### config.mk
export PLATFORM = asap7
export DESIGN_NAME = bias_act_stage
export DESIGN_NICKNAME = d
export VERILOG_FILES = /design/src/rtl/bias_act_stage.sv
export SDC_FILE = /design/constraint.sdc
export NUM_CORES = 1
export LEC_CHECK = 0
export BUFFER_PORTS_ARGS = -buffer_cell BUFx2_ASAP7_75t_R
export CAP_MARGIN = 20
export CORE_MARGIN = 2.5
export CORE_UTILIZATION = 55
export CORNER = BC
export CTS_CLUSTER_SIZE = 25
export DETAILED_ROUTE_END_ITERATION = 10
export GPL_ROUTABILITY_DRIVEN = 1
export GPL_TIMING_DRIVEN = 0
export HOLD_SLACK_MARGIN = 6.0
export PLACE_DENSITY = 0.79
export SLEW_MARGIN = 15
export SYNTH_ARGS = -nofsm -noshare
export SYNTH_HDL_FRONTEND = slang
export SYNTH_SLANG_ARGS = --single-unit
export TNS_END_PERCENT = 50
### constraint.sdc
# times in ps, capacitances in fF
create_clock -name clk -period 340 [get_ports clk]
set_input_delay 17 -clock clk [delete_from_list [all_inputs] [get_ports clk]]
set_output_delay 17 -clock clk [all_outputs]
set_load 10 [all_outputs]
### src/rtl/bias_act_stage.sv
// Output stage of the conv layer: adds the per-channel bias to a rescaled accumulator,
// optionally applies ReLU, saturates to 16 bits and emits through a 2-stage pipeline.
module bias_act_stage #(
  parameter int CH_NUM = 10,
  parameter int ACC_W  = 32,
  parameter int SHIFT  = 8
) (
  input  logic             clk,
  input  logic             rst,
  input  logic             in_valid,
  output logic             in_ready,
  input  logic [ACC_W-1:0] in_acc,
  input  logic [15:0]      in_ch,
  input  logic             in_last,
  input  logic             relu_en,
  output logic             read_bias_signal,
  output logic [15:0]      read_bias_addr,
  input  logic [15:0]      read_bias_data,
  output logic             out_valid,
  input  logic             out_ready,
  output logic [15:0]      out_data,
  output logic [15:0]      out_ch,
  output logic             out_last,
  output logic             err_ch,
  output logic [15:0]      sat_cnt
);

  localparam int SW = ACC_W + 1;
  localparam logic [15:0]          CH_LIMIT = 16'(CH_NUM);
  localparam logic signed [SW-1:0] POS_MAX  = SW'(32767);
  localparam logic signed [SW-1:0] NEG_MIN  = ~POS_MAX;

  // Handshake: a transfer happens on a rising edge where valid && ready; valid, once
  // raised, holds its payload until that edge. in_ready looks through stage 2 at out_ready.
  logic                 s1_valid;
  logic signed [SW-1:0] s1_sum;
  logic [15:0]          s1_ch;
  logic                 s1_last;
  logic                 s1_relu;

  logic                 adv1, adv2, ch_ok;
  logic signed [SW-1:0] acc_ext, acc_sh, bias_ext, sum;
  logic signed [SW-1:0] relu_val;
  logic                 sat;
  logic [15:0]          clamped;

  always_comb begin
    adv2             = s1_valid && (!out_valid || out_ready);
    in_ready         = !s1_valid || adv2;
    adv1             = in_valid && in_ready;
    ch_ok            = in_ch < CH_LIMIT;
    read_bias_signal = adv1 && ch_ok;
    read_bias_addr   = read_bias_signal ? in_ch : 16'h0000;
    acc_ext          = {in_acc[ACC_W-1], in_acc};
    acc_sh           = acc_ext >>> SHIFT;
    bias_ext         = ch_ok ? {{(SW-16){read_bias_data[15]}}, read_bias_data} : '0;
    sum              = acc_sh + bias_ext;
  end

  always_comb begin
    relu_val = (s1_relu && s1_sum[SW-1]) ? '0 : s1_sum;
    sat      = 1'b0;
    clamped  = relu_val[15:0];
    if (relu_val > POS_MAX) begin
      sat     = 1'b1;
      clamped = 16'h7FFF;
    end else if (relu_val < NEG_MIN) begin
      sat     = 1'b1;
      clamped = 16'h8000;
    end
  end

  always_ff @(posedge clk or negedge rst) begin
    if (!rst) begin
      s1_valid <= 1'b0;
      s1_sum   <= '0;
      s1_ch    <= '0;
      s1_last  <= 1'b0;
      s1_relu  <= 1'b0;
    end else if (adv1) begin
      s1_valid <= 1'b1;
      s1_sum   <= sum;
      s1_ch    <= in_ch;
      s1_last  <= in_last;
      s1_relu  <= relu_en;
    end else if (adv2) begin
      s1_valid <= 1'b0;
    end
  end

  always_ff @(posedge clk or negedge rst) begin
    if (!rst) begin
      out_valid <= 1'b0;
      out_data  <= '0;
      out_ch    <= '0;
      out_last  <= 1'b0;
    end else if (adv2) begin
      out_valid <= 1'b1;
      out_data  <= clamped;
      out_ch    <= s1_ch;
      out_last  <= s1_last;
    end else if (out_ready) begin
      out_valid <= 1'b0;
    end
  end

  always_ff @(posedge clk or negedge rst) begin
    if (!rst) begin
      err_ch  <= 1'b0;
      sat_cnt <= '0;
    end else begin
      if (adv1 && !ch_ok) err_ch <= 1'b1;
      if (adv2 && sat && sat_cnt != 16'hFFFF) sat_cnt <= sat_cnt + 16'd1;
    end
  end

endmodule

**Yosys cells after proc, flatten, opt, wreduce, memory -nomap -nowiden**

Cells that the tools add are included.

- Add/sub/neg operators: 2
- Multiply operators: 0
- Div/mod/pow operators: 0
- Magnitude comparators: 3
- Equal/unequal tests: 1
- Shifts and indexed selects: 0
- Mux-type cells: 11
- Bitwise logic cells: 0
- Reductions and logical operators: 14

Operators by type and width:

| operator | count |
|---|---|
| $mux 33 | 2 |
| $mux 16 | 3 |
| $add 24x33->33 | 1 |
| $gt 33x16->1 const B | 1 |
| $lt 33x16->1 const B | 1 |
| $add 16x1->16 const B | 1 |
| $lt 16x4->1 const B | 1 |
| $ne 16x16->1 const B | 1 |
| $logic_and 1x1->1 | 7 |
| $mux 1 | 6 |
| $reduce_bool 2->1 | 2 |
| $logic_not 1->1 | 3 |
| $logic_or 1x1->1 | 2 |

- Flip-flop bits (word level): 103
- Bits in latches: 0
- Bits in writable memories: 0
- Memory bits (read-only): 0
- Bits of input ports: 70
- Output and inout port bits: 69
- Word-level logic and storage cells: 42
- Memories: 0

**Depth between registers and ports, before layout**

- Depth after elaboration: 7
- Gate-level depth with buffers: 10
- Mapped depth without buffers: 8

**Least setup slack after synthesis**

Ideal clock, no wire load.

- Kind: register -> register
- Start point: register s1_sum[22]
- End point: register sat_cnt[14]
- Library setup time: 14.8 ps
- Data arrival time: 252.8 ps
- Data required time: 325.2 ps
- Path slack: 72.4 ps
- Stages on the path, launching flop included: 11
- Buffers on the path: 2
- Clock period less this slack: 267.6 ps
- Path through: DFFASRHQNx1 > AND4x1 > AND3x1 > AO21x1 > BUFx2 > AO221x1 > BUFx2 > OR4x1 > OR2x2 > OR3x1 > XNOR2x2

- Cells in the longest elaborated chain, start to end: 6
- Elaborated cells between the ends (all ways): 7
- Classes of those cells: order compare: 2; mux: 3; reduce/logical: 2

RTL lines:

| item | line | source |
|---|---|---|
| start: declaration | 36 | `logic signed [SW-1:0] s1_sum;` |
| start signal: assignment | 82 | `s1_sum <= sum;` |
| $mux 33 (*) | 61 | `relu_val = (s1_relu && s1_sum[SW-1]) ? '0 : s1_sum;` |
| $lt 33x16->1 | 67 | `end else if (relu_val < NEG_MIN) begin` |
| $mux 1 | 67 |  |
| $mux 1 (*) | 64 | `if (relu_val > POS_MAX) begin` |
| $logic_and 1x1->1 (*) (2 in series) | 113 | `if (adv2 && sat && sat_cnt != 16'hFFFF) sat_cnt <= sat_cnt + 16'd1;` |
| end signal: assignment | 113 |  |
| end: declaration | 25 | `output logic [15:0] sat_cnt` |

Every way passes the cells marked *; elsewhere a longest branch is shown, timed or not.
A chain may end at the register's enable or synchronous reset.

**Final worst setup path**

- Start point: register out_valid
- End point: output port read_bias_addr[0]

- Cells in the longest elaborated chain, start to end: 7

RTL lines:

| item | line | source |
|---|---|---|
| start: declaration | 19 | `output logic out_valid,` |
| start signal: assignment | 93 | `out_valid <= 1'b0;` |
| start signal: assignment | 98 | `out_valid <= 1'b1;` |
| start signal: assignment | 103 | `out_valid <= 1'b0;` |
| $logic_not 1->1 | 48 | `adv2 = s1_valid && (!out_valid \|\| out_ready);` |
| $logic_or 1x1->1 | 48 |  |
| $logic_and 1x1->1 | 48 |  |
| $logic_or 1x1->1 | 49 | `in_ready = !s1_valid \|\| adv2;` |
| $logic_and 1x1->1 | 50 | `adv1 = in_valid && in_ready;` |
| $logic_and 1x1->1 | 52 | `read_bias_signal = adv1 && ch_ok;` |
| $mux 16 | 53 | `read_bias_addr = read_bias_signal ? in_ch : 16'h0000;` |
| end: declaration | 17 | `output logic [15:0] read_bias_addr,` |

No other way between the ends.

==> run metrics <==
DR DRC count=0; Tot GR Track Use=8.013%; ys flop type=DFFASRHQNx1; H-tree Lvls=3; CTS Buffer Depth=2; total number of placement rows=50; Core Footprint=185.9 sq um; fin util=68.26%; Starting Density=56.74%; pwr/cell area=11,540 nW/um^2; setup_tns=0 ps; kind of critical path=reg2out; setup violators final=0; layout cell share with drive strength beyond 1=42.26%; DP Worst Slack=57.54 ps; #FFs+latches synth=95; Pre-antenna DRT Iters=4; CP max FO=10; final cell count without fillers=1,172; synth warn=1; Resized Gates After CTS=0; CP endpoint kind=output port; Slew Limit Headroom=50.14%; dominant cell type by area after synthesis=DFFASRHQNx1; Inserted Clock Buffers=9; Fmax=3285 MHz; data arrival time of the worst path=287 ps; ys async rst share=100.0%; worst vdd ir=4461 uV; number of buffers added on ports=98; post-synth top area share=34.14%; final instance area=126.9 sq um; Die ar.=355.2 sq um; placed cell area=120.5 sq um; buffer count from post-CTS setup fixing=0; worst min-delay path class=in2reg; remaining global-route overflow=0; vias post-DR=8,145; first-pass GRT wire length=3805 microns; post-synthesis sequential area ratio=34.14%; DR iter-0 viols=267; number of distinct library cells after synthesis=44; Tmin final=304.4 ps; Post-Syn Area=105.5 sq um; clk slew on worst S/H paths=20 ps; GPL Wtd Cong=0.5688; Fill cells=1,002; unrepaired setup endpoints after global routing=false; worst skew pair latency=49 ps; Pleak=0.06954 uW; slew of the pin with the lowest slew margin=159.6 ps; DR WL/cell=2.079 microns; CTS Sinks=95; diode count=0; pin count of the biggest net entering global routing=49; largest cells by area after synthesis=DFFASRHQNx1, XNOR2x2, AO21x1; clk root buf=BUFx4; Final ANT Viol Nets=0; num ports=139; # placed instances=1,096; Die Height=18.85 microns; clock skew=4.317 ps; DP Wirelength=1943 microns; Vias/cell=6.950; Max Slew Vio Count=0; number of nets in the final layout=1,137; Post-Syn Instances=792; maxcap violations=0; final cycle utilization of the critical path=89.54%; chip width=18.85 microns; Worst Slack Setup Final=35.55 ps; endpoints failing hold=0; Worst Path Required=323 ps; crit start category=flop; Syn-to-layout area delta=20.31%; status=completed; CTS tree=built; vias in the first global route=7,279; final wirelength=2437 microns; syn_area_per_cell=0.1332 sq um
-- cells in the mapped netlist, drive strengths merged (5+ instances only) --
cell type and n:
AO21 63, DFFASRHQN 95, NAND3 6, OA31 8, OR2 21, OR3 23
OA21 44, AND3 39, BUF 68, AOI21 22, OR5 5, MAJ 11
AO32 5, AOI22 5, OAI21 6, AO31 7, XOR2 9, XNOR2 47
NOR2 45, AOI211 6, OA211 16, AND2 31, OR4 18, NAND2 59
AND4 17, INV 83, AO22 5
-- placed cells by master (no fill, tap or decap), types with 11 or more instances in the layout --
cell type    Yosys  routed
OA21x2          44      44
DFFASRHQNx1     95      95
AO21x1          63      63
AND3x1          38      38
AND4x1          17      17
TIELOx1          1      12
OR2x2           21      21
OR3x1           23      23
AOI21x1         22      22
XNOR2x2         46      46
NAND2x1         59      59
MAJx2           11      11
AND2x2          31      31
TIEHIx1          1      95
OR4x1           18      18
NOR2x1          45      45
OA211x2         16      16
INVx1           83      83
BUFx2           65     223
-- report_power, final --
part	total (uW)	internal, uW	switching (uW)
Sequential	526	467	59.6
Clock	282	148	135
Combinational	656	245	411
-- cell type report --
type	instances	area, sq um	area share [%]
clock buffer	15	1.983	1.563
clock inverter	1	0.07290	0.05745
inverter	83	3.630	2.861
tap	100	2.916	2.298
multi-input combinational	544	60.68	47.82
tie	107	4.680	3.688
timing repair buffer	159	11.85	9.342
sequential	95	36.01	28.38
buffer	68	5.059	3.987
-- what timing repair did --
item                                   CTS  global route
endpoints found under the hold margin   70             1
hold buffers                            59             1
setup endpoints to repair                0             0
-- worst paths after layout --
| kind | from | endpoint | slack [ps] | depth (start not counted) |
|---|---|---|---|---|
| min | in_ch[0] | s1_ch[0] | 8 | 4 |
| min reg2reg | err_ch | err_ch | 46 | 2 |
| max in group asynchronous | rst | out_data[4] | 258 | 5 |
| max | out_valid | read_bias_addr[0] | 36 | 7 |
| min in group asynchronous | rst | out_ch[11] | 9 | 5 |
| max reg2reg | s1_sum[22] | sat_cnt[14] | 51 | 10 |
-- routing by layer --
metal,track usage (%),wire (microns)
M3,15.75,1161
M5,2.330,91
M4,2.108,255
M7,0,0
M6,0,0
M2,18.71,928
-- state kept, by name (all words and copies together) (netlist names) --
register   flops
out_last       1
s1_valid       1
out_data      16
out_valid      1
s1_last        1
s1_relu        1
err_ch         1
s1_sum        25
out_ch        16
sat_cnt       16
s1_ch         16
-- critical path, cell delays in order (launching register included) --
cell and delay (ps):
DFFASRHQNx1 56, OR3x1 26, BUFx2 20, AND2x2 26, BUFx2 29, BUFx2 32, AND3x1 19, BUFx2 25
-- cells by family after synthesis --
group / synth area share, %
xor gates and xnor gates: 8.529
DFF: 34.14
other: 0.08294
buffers and inverters: 8.239
adders and majority gates: 1.369
and+or+nand+nor: 23.74
AOI/OAI and AO/OA: 23.90
-- per-stage QoR --
step                      hold WS [ps]  power [uW]
final                            7.642        1464
after floorplan                0.09650        1043
after global placement           27.59        1167
after detailed placement         27.96        1174
after global routing             6.161        1506
after CTS                        6.133        1467
Power figures use the tool's default switching activity.
